$ cat src/rtl/fpu_pkg.sv
// Shared types and constants for the FP add/sub finalize stage: operand classes,
// special-value encodings as functions of the field widths, and flag bit positions.
package fpu_pkg;

  typedef enum logic [1:0] {
    ZERO   = 2'd0,
    INF    = 2'd1,
    NAN    = 2'd2,
    FINITE = 2'd3
  } fp_class_e;

  localparam int FLAG_NAN_IN   = 0;
  localparam int FLAG_OVERFLOW = 1;
  localparam int FLAG_INVALID  = 2;
  localparam int FLAG_W        = 3;

  // Canonical NaN: sign 0, exponent and mantissa all ones.
  function automatic logic [63:0] canon_nan(input int exp_w, input int man_w);
    return (64'd1 << (exp_w + man_w)) - 64'd1;
  endfunction

  // Positive infinity: exponent all ones, mantissa zero.
  function automatic logic [63:0] pos_inf(input int exp_w, input int man_w);
    return ((64'd1 << exp_w) - 64'd1) << man_w;
  endfunction

endpackage

$ cat src/rtl/fp_classify.sv
// Combinational classification of an IEEE754 magnitude (sign excluded) into
// zero / infinity / NaN / finite. Subnormals count as finite.
module fp_classify
  import fpu_pkg::*;
#(
  parameter int EXP_W = 8,
  parameter int MAN_W = 23
) (
  input  logic [EXP_W+MAN_W-1:0] i_mag,
  output fp_class_e              o_class
);

  logic w_exp_ones;
  logic w_exp_zero;
  logic w_man_zero;

  assign w_exp_ones = &i_mag[EXP_W+MAN_W-1:MAN_W];
  assign w_exp_zero = ~|i_mag[EXP_W+MAN_W-1:MAN_W];
  assign w_man_zero = ~|i_mag[MAN_W-1:0];

  always_comb begin
    o_class = FINITE;
    if (w_exp_ones) begin
      o_class = w_man_zero ? INF : NAN;
    end else if (w_exp_zero && w_man_zero) begin
      o_class = ZERO;
    end
  end

endmodule

$ cat src/rtl/fpu_addsub_finalize.sv
// Two-stage valid/ready finalize for FP add/sub: S1 classifies and holds operands,
// S2 picks the special-case or datapath result. Flag outputs exist with FPU_FLAGS_EN.
module fpu_addsub_finalize
  import fpu_pkg::*;
#(
  parameter int EXP_W = 8,
  parameter int MAN_W = 23,
  parameter int W     = 1 + EXP_W + MAN_W
) (
  input  logic         clk,
  input  logic         rst,
  input  logic         in_valid,
  output logic         in_ready,
  input  logic [W-1:0] in1,
  input  logic [W-1:0] in2,
  input  logic [W-1:0] temp_result,
  input  logic [1:0]   qualon,
  output logic         out_valid,
  input  logic         out_ready,
  output logic [W-1:0] result
`ifdef FPU_FLAGS_EN
  ,
  output logic [FLAG_W-1:0] flags
`endif
);

  localparam logic [63:0]  C_NAN64 = canon_nan(EXP_W, MAN_W);
  localparam logic [W-1:0] C_NAN   = C_NAN64[W-1:0];

  fp_class_e w_cls1;
  fp_class_e w_cls2;

  fp_classify #(.EXP_W(EXP_W), .MAN_W(MAN_W)) u_cls1 (
    .i_mag   (in1[W-2:0]),
    .o_class (w_cls1)
  );

  fp_classify #(.EXP_W(EXP_W), .MAN_W(MAN_W)) u_cls2 (
    .i_mag   (in2[W-2:0]),
    .o_class (w_cls2)
  );

  logic         r_s1_full;
  logic [W-1:0] r_s1_in1;
  logic [W-1:0] r_s1_in2;
  logic [W-1:0] r_s1_temp;
  logic [1:0]   r_s1_qualon;
  fp_class_e    r_s1_cls1;
  fp_class_e    r_s1_cls2;

  logic         r_s2_full;
  logic [W-1:0] r_result;

  logic         w_s1_adv;
  logic         w_bypass;
  logic         w_any_nan;
  logic         w_both_inf;
  logic         w_sign_diff;
  logic [W-1:0] w_sel;

  // S1 moves forward whenever S2 is empty or is being drained this cycle.
  assign w_s1_adv  = !r_s2_full || out_ready;
  assign in_ready  = !r_s1_full || w_s1_adv;
  assign out_valid = r_s2_full;
  assign result    = r_result;

  assign w_bypass    = r_s1_qualon[0];
  assign w_any_nan   = (r_s1_cls1 == NAN) || (r_s1_cls2 == NAN);
  assign w_both_inf  = (r_s1_cls1 == INF) && (r_s1_cls2 == INF);
  assign w_sign_diff = r_s1_in1[W-1] ^ r_s1_in2[W-1];

  always_comb begin
    w_sel = r_s1_temp;
    if (w_bypass) begin
      w_sel = r_s1_qualon[1] ? r_s1_in2 : r_s1_in1;
    end else if (w_any_nan) begin
      w_sel = C_NAN;
    end else if (w_both_inf) begin
      w_sel = w_sign_diff ? C_NAN : r_s1_in1;
    end else if (r_s1_cls1 == INF) begin
      w_sel = r_s1_in1;
    end else if (r_s1_cls2 == INF) begin
      w_sel = r_s1_in2;
    end else if ((r_s1_cls1 == ZERO) && (r_s1_cls2 == ZERO)) begin
      w_sel = {r_s1_in1[W-1] & r_s1_in2[W-1], {(W-1){1'b0}}};
    end else if (r_s1_cls1 == ZERO) begin
      w_sel = r_s1_in2;
    end else if (r_s1_cls2 == ZERO) begin
      w_sel = r_s1_in1;
    end
  end

  always_ff @(posedge clk) begin
    if (rst) begin
      r_s1_full <= 1'b0;
    end else if (in_ready) begin
      r_s1_full <= in_valid;
    end
  end

  // Operand payload needs no reset: it is only observed behind r_s1_full.
  always_ff @(posedge clk) begin
    if (in_valid && in_ready) begin
      r_s1_in1    <= in1;
      r_s1_in2    <= in2;
      r_s1_temp   <= temp_result;
      r_s1_qualon <= qualon;
      r_s1_cls1   <= w_cls1;
      r_s1_cls2   <= w_cls2;
    end
  end

  always_ff @(posedge clk) begin
    if (rst) begin
      r_s2_full <= 1'b0;
      r_result  <= '0;
    end else if (w_s1_adv) begin
      r_s2_full <= r_s1_full;
      if (r_s1_full) begin
        r_result <= w_sel;
      end
    end
  end

`ifdef FPU_FLAGS_EN
  localparam logic [63:0]  C_INF64 = pos_inf(EXP_W, MAN_W);
  localparam logic [W-1:0] C_INF   = C_INF64[W-1:0];

  logic              w_snan;
  logic              w_temp_inf;
  logic              w_temp_chosen;
  logic [FLAG_W-1:0] w_flags;
  logic [FLAG_W-1:0] r_flags;

  // Signalling NaN: quiet bit (mantissa MSB) clear; NaN class already guarantees nonzero mantissa.
  assign w_snan = ((r_s1_cls1 == NAN) && !r_s1_in1[MAN_W-1]) ||
                  ((r_s1_cls2 == NAN) && !r_s1_in2[MAN_W-1]);
  assign w_temp_inf    = (r_s1_temp[W-2:0] == C_INF[W-2:0]);
  assign w_temp_chosen = !w_bypass && (r_s1_cls1 == FINITE) && (r_s1_cls2 == FINITE);

  always_comb begin
    w_flags                = '0;
    w_flags[FLAG_INVALID]  = !w_bypass && ((w_both_inf && w_sign_diff) || w_snan);
    w_flags[FLAG_OVERFLOW] = w_temp_chosen && w_temp_inf;
    w_flags[FLAG_NAN_IN]   = !w_bypass && w_any_nan;
  end

  always_ff @(posedge clk) begin
    if (rst) begin
      r_flags <= '0;
    end else if (w_s1_adv && r_s1_full) begin
      r_flags <= w_flags;
    end
  end

  assign flags = r_flags;
`endif

endmodule

$ cat config.mk
export PLATFORM = asap7
export DESIGN_NAME = fpu_addsub_finalize
export DESIGN_NICKNAME = d
export VERILOG_FILES = /design/src/rtl/fpu_pkg.sv /design/src/rtl/fp_classify.sv /design/src/rtl/fpu_addsub_finalize.sv
export SDC_FILE = /design/constraint.sdc
export NUM_CORES = 1
export LEC_CHECK = 0
export BUFFER_PORTS_ARGS = -buffer_cell BUFx2_ASAP7_75t_R
export CORE_UTILIZATION = 40
export CORNER = BC
export CTS_CLUSTER_DIAMETER = 10
export DETAILED_ROUTE_END_ITERATION = 6
export PLACE_DENSITY = 0.61
export SLEW_MARGIN = 10
export SYNTH_ARGS = -nofsm -noshare
export SYNTH_HDL_FRONTEND = slang
export SYNTH_SLANG_ARGS = --single-unit
export TNS_END_PERCENT = 20
$ cat constraint.sdc
# times in ps, capacitances in fF
create_clock -name clk -period 230 [get_ports clk]
set_input_delay 34.5 -clock clk [delete_from_list [all_inputs] [get_ports clk]]
set_output_delay 34.5 -clock clk [all_outputs]
set_load 10 [all_outputs]
==> impl_metrics.yaml, run 1 <==
status:
  status: "finished, final reports clean"
floorplanning:
  die_h_um: 18.4
  die-width_um: 18.4
  die_area_um2: 339
  coreArea_um2: 265
  rows: 60
  ios: 136
  start_util_pct: 40.6
synthesis:
  yosys.area_share.xor_xnor_pct: 0.149
  synth_area_leader_cell: "DFFHQNx1"
  synthCells: 820
  synth.net_count: 922
  synth.top_cell.area_share_pct: 36.8
  ys_top_cells_by_area: "DFFHQNx1 (37%), AO21x1 (13%), NOR2x1 (8.0%), OA31x2 (6.1%), AND2x2 (5.4%)"
  synth_ff_type: "DFFHQNx1"
  synth_compound_area_share_pct: 37.5
  synth_adder_area_share_pct: 0
  yosys.area_share.simple_pct: 18.7
  synth_comb_area_leader: "compound AO/OA/AOI/OAI gates"
  ys_ff_latch: 136
  async_flop_share_pct: 0
  yosysUniqueCellTypes: 31
  syn_avg_cell_area_um2: 0.131
  syn_area_um2: 108
  synth-warning-count: 1
  ys_seq_area_share_pct: 36.8
critical_path:
  worstSetupPathType: "flip-flop to flip-flop"
  cp_slowest_cell: "DFFHQNx1"
  r2r_cells: 6
  path_cells: "XNOR2x2 -> OR5x1 -> BUFx6f -> OA211x2 -> OA31x2 -> OAI22x1"
  worstPathMaxFanout: 22
  rrSetupSlack_ps: 13
  crit_arrival_ps: 264
  critPathLaunchType: "flip-flop"
  r2r_end: "result[3]$_SDFFE_PP0P_"
  endpoint_kind: "flip-flop"
  r2r-start: "r_s1_in1[31]$_DFFE_PP_"
  critical_path.max_stage_delay_ps: 47
  required_ps: 278
finish:
  nNetsFinal: 1240
  drive_above_1_share_pct: 53.8
  seq_area_um2: 39.7
  area_delta_synth_final_pct: 30.6
  num_antenna_cells: 0
  fill_cells: 1436
  fin_area_um2: 141
  fin_util_pct: 53.1
  multi_input_comb_area_um2: 60.8
sta:
  period_minus_slack_ps: 217
  finalMaxSlewViolations: 0
  hold_viol: 0
  rsz0062_at_grt: "no"
  timing.final.crit_share_pct: 94.3
  setup_ws_ps: 13.2
  setup-violations-final: 0
  setup_tns_ps: 0
  clock_skew_ps: 4.07
  tightest_slew_ps: 86.2
  fmax_ghz: 4.61
  slew-limit-headroom_pct: 73.0
detailed_routing:
  routed_wl_um: 2870
  num_vias: 9034
  drt_iter0_markers: 202
  detail-route-antenna-nets: 0
  detail_route.wl_per_cell_um: 2.26
  first_pass_iters: 6
  drc: 0
  via_per_inst: 7.11
cts:
  cts_repair_resize_count: 0
  worstSkewPairLatency_ps: 63
  clkTransAtPathRegs_ps: 13
  root_buffer: "BUFx4"
  numCtsBuffers: 17
  clkSinkCount: 136
  h-tree-depth: 4
  cts_tree: "done"
  clockBufferDepth: 2
global_routing:
  grt_pass1_wl_um: 4430
  grt_max_degree: 34
  overflow: 0
  grtUsageTotal_pct: 10.2
  grt_pass1_vias: 8465
flow_run:
  max_cap_viol_count: 0
pwr:
  power_mw: 2.86
  leakage_nw: 86.1
  ir_drop_v: 0.0101
  p_per_area_nw_per_um2: 20300
worst_hold_path:
  min_from: "in_valid"
  worstHoldEndpoint: "r_s1_qualon[0]$_DFFE_PP_"
  hp-class: "input pin to flip-flop"
  min_delay_path_depth: 3
place:
  io_buffer_count: 135
  gp_congestion: 0.572
  dp_hpwl_um: 1940
  dpl_cell_area_um2: 119
  dp_slack_ps: 20.9
## critical path, delay by kind of cell, from the launching register on
| kind | cells | cell delay [ps] |
|---|---|---|
| buffers and inverters | 1 | 21 |
| and+or+nand+nor | 1 | 38 |
| xor gates and xnor gates | 1 | 29 |
| AOI/OAI and AO/OA | 3 | 62 |
| DFF | 1 | 47 |
## sequential cells by signal, indices dropped and copies added (netlist names)
signal       flops
out_valid        1
r_s1_cls2        2
r_s1_in2        32
r_s1_full        1
result          32
r_s1_qualon      2
r_s1_temp       32
r_s1_in1        32
r_s1_cls1        2
## cell usage after synthesis (3+ instances only)
| master | instances |
|---|---|
| AND2x2 | 67 |
| AND3x1 | 20 |
| AND4x1 | 4 |
| AO21x1 | 163 |
| AOI21x1 | 3 |
| BUFx2 | 69 |
| BUFx3 | 3 |
| DFFHQNx1 | 136 |
| INVx1 | 42 |
| NAND2x1 | 5 |
| NOR2x1 | 99 |
| OA211x2 | 33 |
| OA21x2 | 48 |
| OA222x2 | 17 |
| OA22x2 | 13 |
| OA31x2 | 30 |
| OAI22x1 | 31 |
| OR3x1 | 3 |
| OR4x1 | 13 |
| OR5x1 | 7 |
## per-stage QoR
step	instances	hold slack [ps]
after detailed placement	1040	35.5
after global placement	1040	35.4
after global routing	1271	0.197
after CTS	1269	0.259
after floorplan	820	29.2
final	1271	1.82
## metal layers
metal	vias up	global-route usage, %	wire, µm
M4	91	2.78	268
M1	3582	-	-
M7	-	0	0
M2	4779	24.7	1180
M3	580	19.5	1320
M6	0	0	0
M5	2	3.06	104
## what timing repair did
action	in CTS	in global routing
hold buffers	197	2
setup buffers	0	0
hold endpoints to repair	101	2
## where the power goes
part | switching (mW) | internal (mW)
clock | 0.414 | 0.738
combinational | 0.295 | 0.331
sequential | 0.0893 | 0.994
## layout by cell type, fill, tap and decap left out, types with 4 or more instances in the layout
cell type | Yosys | routed
DFFHQNx1 | 136 | 136
OAI22x1 | 31 | 31
BUFx2 | 69 | 335
OA31x2 | 30 | 30
OR5x1 | 7 | 7
BUFx6f | 1 | 8
AND2x2 | 67 | 66
OR4x1 | 13 | 13
OA22x2 | 13 | 13
NOR2x1 | 99 | 99
INVx1 | 42 | 42
AO21x1 | 163 | 163
NAND2x1 | 5 | 5
BUFx24 | 0 | 4
BUFx3 | 3 | 30
AND4x1 | 4 | 4
INVx5 | 0 | 4
BUFx10 | 0 | 16
OA21x2 | 48 | 48
OA222x2 | 17 | 17
OA211x2 | 33 | 33
AND3x1 | 20 | 20
## area by class of cell
class                      count  share of cell area [%]
timing repair buffer         372                    20.0
inverter                      43                    1.35
multi-input combinational    568                    43.2
tap                          120                    2.49
sequential                   136                    28.2
clock buffer                  25                    4.10
clock inverter                 7                   0.653
## cell families after synthesis
| group | count (synthesis) |
|---|---|
| compound gates | 344 |
| xor+xnor | 1 |
| buf+inv | 116 |
| flops | 136 |
| simple gates | 223 |
## worst max path at each step
| stage | startpoint | end | slack [ps] | cells after the start |
|---|---|---|---|---|
| 5_1_grt | r_s1_in2[31]$_DFFE_PP_ | result[3]$_SDFFE_PP0P_ | 10 | 6 |
| 4_1_cts | r_s1_full$_SDFFE_PP0P_ | in_ready | 15 | 2 |
| 2_1_floorplan | r_s1_full$_SDFFE_PP0P_ | r_s1_in2[17]$_DFFE_PP_ | 26 | 7 |
| 6_report | r_s1_in1[31]$_DFFE_PP_ | result[3]$_SDFFE_PP0P_ | 13 | 6 |
| 3_5_place_dp | r_s1_in1[31]$_DFFE_PP_ | result[3]$_SDFFE_PP0P_ | 21 | 6 |
| 3_3_place_gp | r_s1_in2[31]$_DFFE_PP_ | result[3]$_SDFFE_PP0P_ | 23 | 6 |
No activity file was read; power rests on OpenSTA's default activity.
==> run 2, diff against run 1 <==
- CELL_PAD_IN_SITES_DETAIL_PLACEMENT: default -> 0
- CELL_PAD_IN_SITES_GLOBAL_PLACEMENT: default -> 1
- PLACE_DENSITY: 0.61 -> 0.86
==> run 2 against run 1 <==
Global-route usage down 0.49 points. Final cell count shrank 0.55%. Worst hold slack got worse by 0.24 ps. Largest power group is now sequential cells. Register-to-register slack got worse by 2 ps. Clock skew grew 0.28 ps. Total power is 6.5% lower. Clock power is 16% lower. Sequential cell count stayed put. Worst setup slack lost 2.5 ps. Sequential power about the same.
==> impl_metrics.yaml, run 2 (synthesis gave the netlist of run 1 again) <==
floorplanning:
  start_util_pct: 40.6
  die_h_um: 18.4
  ios: 136
  die_area_um2: 339
  coreArea_um2: 265
  die-width_um: 18.4
  rows: 60
critical_path:
  r2r_end: "result[29]$_SDFFE_PP0P_"
  r2r-start: "r_s1_in2[31]$_DFFE_PP_"
  worstPathMaxFanout: 18
  endpoint_kind: "flip-flop"
  rrSetupSlack_ps: 11
  crit_arrival_ps: 267
  r2r_cells: 6
  critPathLaunchType: "flip-flop"
  worstSetupPathType: "flip-flop to flip-flop"
  required_ps: 278
cts:
  h-tree-depth: 4
  clockBufferDepth: 2
  clkSinkCount: 136
  post-cts-setup-buffer-count: 0
  root_buffer: "BUFx4"
  numCtsBuffers: 17
  clkTransAtPathRegs_ps: 12
  worstSkewPairLatency_ps: 63
  cts_tree: "done"
global_routing:
  grtUsageTotal_pct: 9.71
  overflow: 0
  grt_pass1_wl_um: 4240
  grt_max_degree: 41
  grt_pass1_vias: 8230
detailed_routing:
  via_per_inst: 7.13
  first_pass_iters: 4
  detail-route-antenna-nets: 0
  drc: 0
  num_vias: 9009
  wl_m2_um: 1060
  routed_wl_um: 2770
  wl_m3_um: 1330
  detail_route.wl_per_cell_um: 2.19
  wl_m4_um: 270
  drt_iter0_markers: 219
sta:
  slew-limit-headroom_pct: 72.9
  finalMaxSlewViolations: 0
  tightest_slew_ps: 86.8
  hold_ws_ps: 1.57
  hold_viol: 0
  setup-violations-final: 0
  clock_skew_ps: 4.35
  rsz0062_at_grt: "no"
  period_minus_slack_ps: 219
  fmax_ghz: 4.56
  setup_ws_ps: 10.7
  timing.final.crit_share_pct: 95.3
  setup_tns_ps: 0
place:
  placedCellCount: 1037
  io_buffer_count: 135
  dpl_cell_area_um2: 119
  dp_slack_ps: 16.5
  gp_congestion: 0.567
  dp_hpwl_um: 1950
pwr:
  ir_drop_v: 0.00884
  p_per_area_nw_per_um2: 19300
  leakage_nw: 84.2
finish:
  nNetsFinal: 1234
  area_delta_synth_final_pct: 28.8
  drive_above_1_share_pct: 53.5
  layout.cells.non_filler: 1264
  fin_area_um2: 139
  fill_cells: 1379
  mostFrequentLayoutCell: "BUFx2"
  final_cell_mix: "BUFx2 (331), AO21x1 (163), DFFHQNx1 (136), NOR2x1 (99), AND2x2 (66)"
  num_antenna_cells: 0
worst_hold_path:
  hp-class: "input pin to flip-flop"
  min_from: "in1[14]"
  worstHoldEndpoint: "r_s1_in1[14]$_DFFE_PP_"
  min_delay_path_depth: 3
status:
  status: "finished, final reports clean"
flow_run:
  max_cap_viol_count: 0
[run 2: repair_timing]
| item | CTS | global route |
|---|---|---|
| endpoints found under the hold margin | 101 | 14 |
| resized for setup | 0 | 0 |
| hold buffers | 183 | 13 |
[run 2: layout make-up]
cell class                 instances  area [µm²]  area share [%]
inverter                          43        1.90            1.37
timing repair buffer             366        27.5            19.9
sequential                       136        39.7            28.6
clock inverter                    12        1.08           0.778
tap                              120        3.50            2.52
multi-input combinational        568        60.8            43.8
clock buffer                      19        4.24            3.06
[run 2: routing by layer]
layer,global-route usage (%),up-vias,part of all wire (%)
M7,0,-,0.036
M6,0,2,0
M5,2.83,2,3.9
M4,2.79,105,9.7
M3,19.2,604,48
M2,22.7,4727,38
M1,-,3569,-
[run 2: worst max path at each step]
stage / startpoint / to / cells past startpoint
after floorplan: r_s1_full$_SDFFE_PP0P_ / r_s1_in2[17]$_DFFE_PP_ / 7
after global placement: r_s1_in2[31]$_DFFE_PP_ / result[23]$_SDFFE_PP0P_ / 6
after detailed placement: r_s1_in2[31]$_DFFE_PP_ / result[23]$_SDFFE_PP0P_ / 6
final: r_s1_in2[31]$_DFFE_PP_ / result[29]$_SDFFE_PP0P_ / 6
after CTS: r_s1_in2[31]$_DFFE_PP_ / result[24]$_SDFFE_PP0P_ / 6
after global routing: r_s1_in2[31]$_DFFE_PP_ / result[29]$_SDFFE_PP0P_ / 6
[run 2: where the power goes]
group          internal [mW]  switching [mW]
sequential             0.994          0.0919
combinational          0.330           0.291
clock                  0.560           0.409
total                   1.88           0.792
[run 2: metrics by stage]
| step | util (%) | power (mW) |
|---|---|---|
| floorplan | - | 1.54 |
| global placement | 44.9 | 1.65 |
| global route | 52.3 | 2.73 |
| detailed placement | 44.9 | 1.65 |
| finish | 52.3 | 2.68 |
| CTS | 52.0 | 2.67 |
[run 2: worst max-delay path, stage by stage (launching register included)]
cell	delay, ps
DFFHQNx1	47
XNOR2x2	30
OR5x1	36
BUFx3	25
OA211x2	33
OA31x2	20
OAI22x1	11
==> run 3, diff against run 2 <==
--- a/config.mk
+++ b/config.mk
@@ -13,4 +13,5 @@
 export CTS_CLUSTER_DIAMETER = 10
 export DETAILED_ROUTE_END_ITERATION = 6
+export GPL_TIMING_DRIVEN = 0
 export PLACE_DENSITY = 0.86
 export SLEW_MARGIN = 10
==> constraint.sdc (replaced) <==
# times in ps, capacitances in fF
create_clock -name clk -period 240 [get_ports clk]
set_input_delay 36 -clock clk [delete_from_list [all_inputs] [get_ports clk]]
set_output_delay 36 -clock clk [all_outputs]
set_load 1 [all_outputs]
==> run 3 against run 2 <==
Utilization up 1.0 points. Final area up 2.0%. Routed wire length up 7.0%. Maximum frequency down 0.87%. Worst setup slack better by 8.1 ps. Via count up 2.6%. Count of clock-buffer cells in the layout up 3. Critical path depth unchanged. Critical path type unchanged.
==> impl_metrics.yaml, run 3 (synthesis gave the netlist of run 1 again) <==
place:
  dp_hpwl_um: 2210
  dpl_cell_area_um2: 121
  gp_congestion: 0.594
  io_buffer_count: 135
floorplanning:
  die_h_um: 18.4
  coreArea_um2: 265
  start_util_pct: 40.6
  rows: 60
  die-width_um: 18.4
  ios: 136
  die_area_um2: 339
pwr:
  power_mw: 2.65
  p_per_area_nw_per_um2: 18800
  leakage_nw: 85.9
  ir_drop_v: 0.00743
critical_path:
  cp_slowest_cell: "DFFHQNx1"
  rrSetupSlack_ps: 19
  endpoint_kind: "flip-flop"
  worstPathMaxFanout: 10
  required_ps: 289
  worstSetupPathType: "flip-flop to flip-flop"
  path_cells: "XNOR2x2 -> OR5x1 -> BUFx3 -> OA211x2 -> OA31x2 -> OAI22x1"
  crit_arrival_ps: 270
  critPathLaunchType: "flip-flop"
  critical_path.max_stage_delay_ps: 48
detailed_routing:
  drt_iter0_markers: 190
  detail_route.wl_per_cell_um: 2.29
  first_pass_iters: 4
  wl_m3_um: 1430
  wl_m4_um: 301
  wl_m2_um: 1100
  detail-route-antenna-nets: 0
  routed_wl_um: 2970
  via_per_inst: 7.14
  num_vias: 9242
  drc: 0
sta:
  period_minus_slack_ps: 221
  setup-violations-final: 0
  rsz0062_at_grt: "no"
  finalMaxSlewViolations: 0
  timing.final.crit_share_pct: 92.2
  fmax_ghz: 4.52
  tightest_slew_ps: 87.0
  clock_skew_ps: 5.64
  setup_tns_ps: 0
  hold_ws_ps: 1.05
  slew-limit-headroom_pct: 72.8
  hold_viol: 0
cts:
  post-cts-setup-buffer-count: 0
  clockBufferDepth: 2
  worstSkewPairLatency_ps: 65
  root_buffer: "BUFx4"
  h-tree-depth: 4
  cts_repair_resize_count: 0
  clkTransAtPathRegs_ps: 13
  cts_tree: "done"
  ctsHoldBuffers: 165
  clkSinkCount: 136
  numCtsBuffers: 17
finish:
  seq_area_um2: 39.7
  num_antenna_cells: 0
  fill_cells: 1390
  mostFrequentLayoutCell: "BUFx2"
  nNetsFinal: 1264
  fin_area_um2: 141
  multi_input_comb_area_um2: 60.7
  drive_above_1_share_pct: 54.7
  final_cell_mix: "BUFx2 (393), AO21x1 (163), DFFHQNx1 (136), NOR2x1 (99), AND2x2 (67)"
  area_delta_synth_final_pct: 31.3
global_routing:
  grtUsageTotal_pct: 10.4
  grt_pass1_vias: 8609
  grt_max_degree: 17
  overflow: 0
  grt_pass1_wl_um: 4420
flow_run:
  max_cap_viol_count: 0
worst_hold_path:
  hp-class: "input pin to flip-flop"
status:
  status: "finished, final reports clean"
==> run 3: changes by cell type in the layout (fill, tap and decap cells not counted), moves of 2 or more <==
cell / delta
INVx3: -5
BUFx24: +2
BUFx3: -26
BUFx6f: -5
BUFx2: +62
INVx6: +2
==> run 3: area by class of cell <==
cell class / instances / share of cell area (%)
Buffer: 73 / 3.84
Clock buffer: 22 / 3.67
Clock inverter: 10 / 1.07
Inverter: 43 / 1.34
Multi-Input combinational cell: 568 / 42.9
Sequential cell: 136 / 28.0
Tap cell: 120 / 2.47
Timing Repair Buffer: 323 / 16.6
==> run 3: stage by stage <==
step	cells	worst slack, ps	util [%]
2_1_floorplan	820	39.9	-
3_3_place_gp	1075	29.0	45.7
3_5_place_dp	1075	28.0	45.7
4_1_cts	1272	23.0	52.7
5_1_grt	1295	15.2	53.4
6_report	1295	18.8	53.4
==> run 3: worst max-delay path, delay by kind of cell (launching register included) <==
family                 cells  cell delay (ps)
AO/OA/AOI/OAI              3               61
flip-flops                 1               48
AND/OR/NAND/NOR            1               40
XOR/XNOR                   1               31
buffers and inverters      1               22
==> run 3: worst paths after layout <==
| kind | from | end | depth (start not counted) |
|---|---|---|---|
| max | r_s1_in2[31]$_DFFE_PP_ | result[8]$_SDFFE_PP0P_ | 6 |
| min | in2[20] | r_s1_in2[20]$_DFFE_PP_ | 3 |
| max reg2reg | r_s1_in2[31]$_DFFE_PP_ | result[8]$_SDFFE_PP0P_ | 6 |
| min reg2reg | result[20]$_SDFFE_PP0P_ | result[20]$_SDFFE_PP0P_ | 1 |
==> run 3: routing by layer <==
metal	GRT usage (%)	share of wire, %	vias to the layer above
M4	2.53	10	123
M3	20.9	48	593
M2	23.7	37	4896
M5	3.46	4.6	0
M7	0	0	-
M1	-	-	3630
M6	0	0	0
==> run 3: power breakdown <==
part	switching (mW)	leakage (nW)	total (mW)	internal (mW)
sequential	0.0844	21.2	1.04	0.952
combinational	0.228	58.7	0.543	0.315
clock	0.418	5.97	1.07	0.656
total	0.731	85.9	2.65	1.92
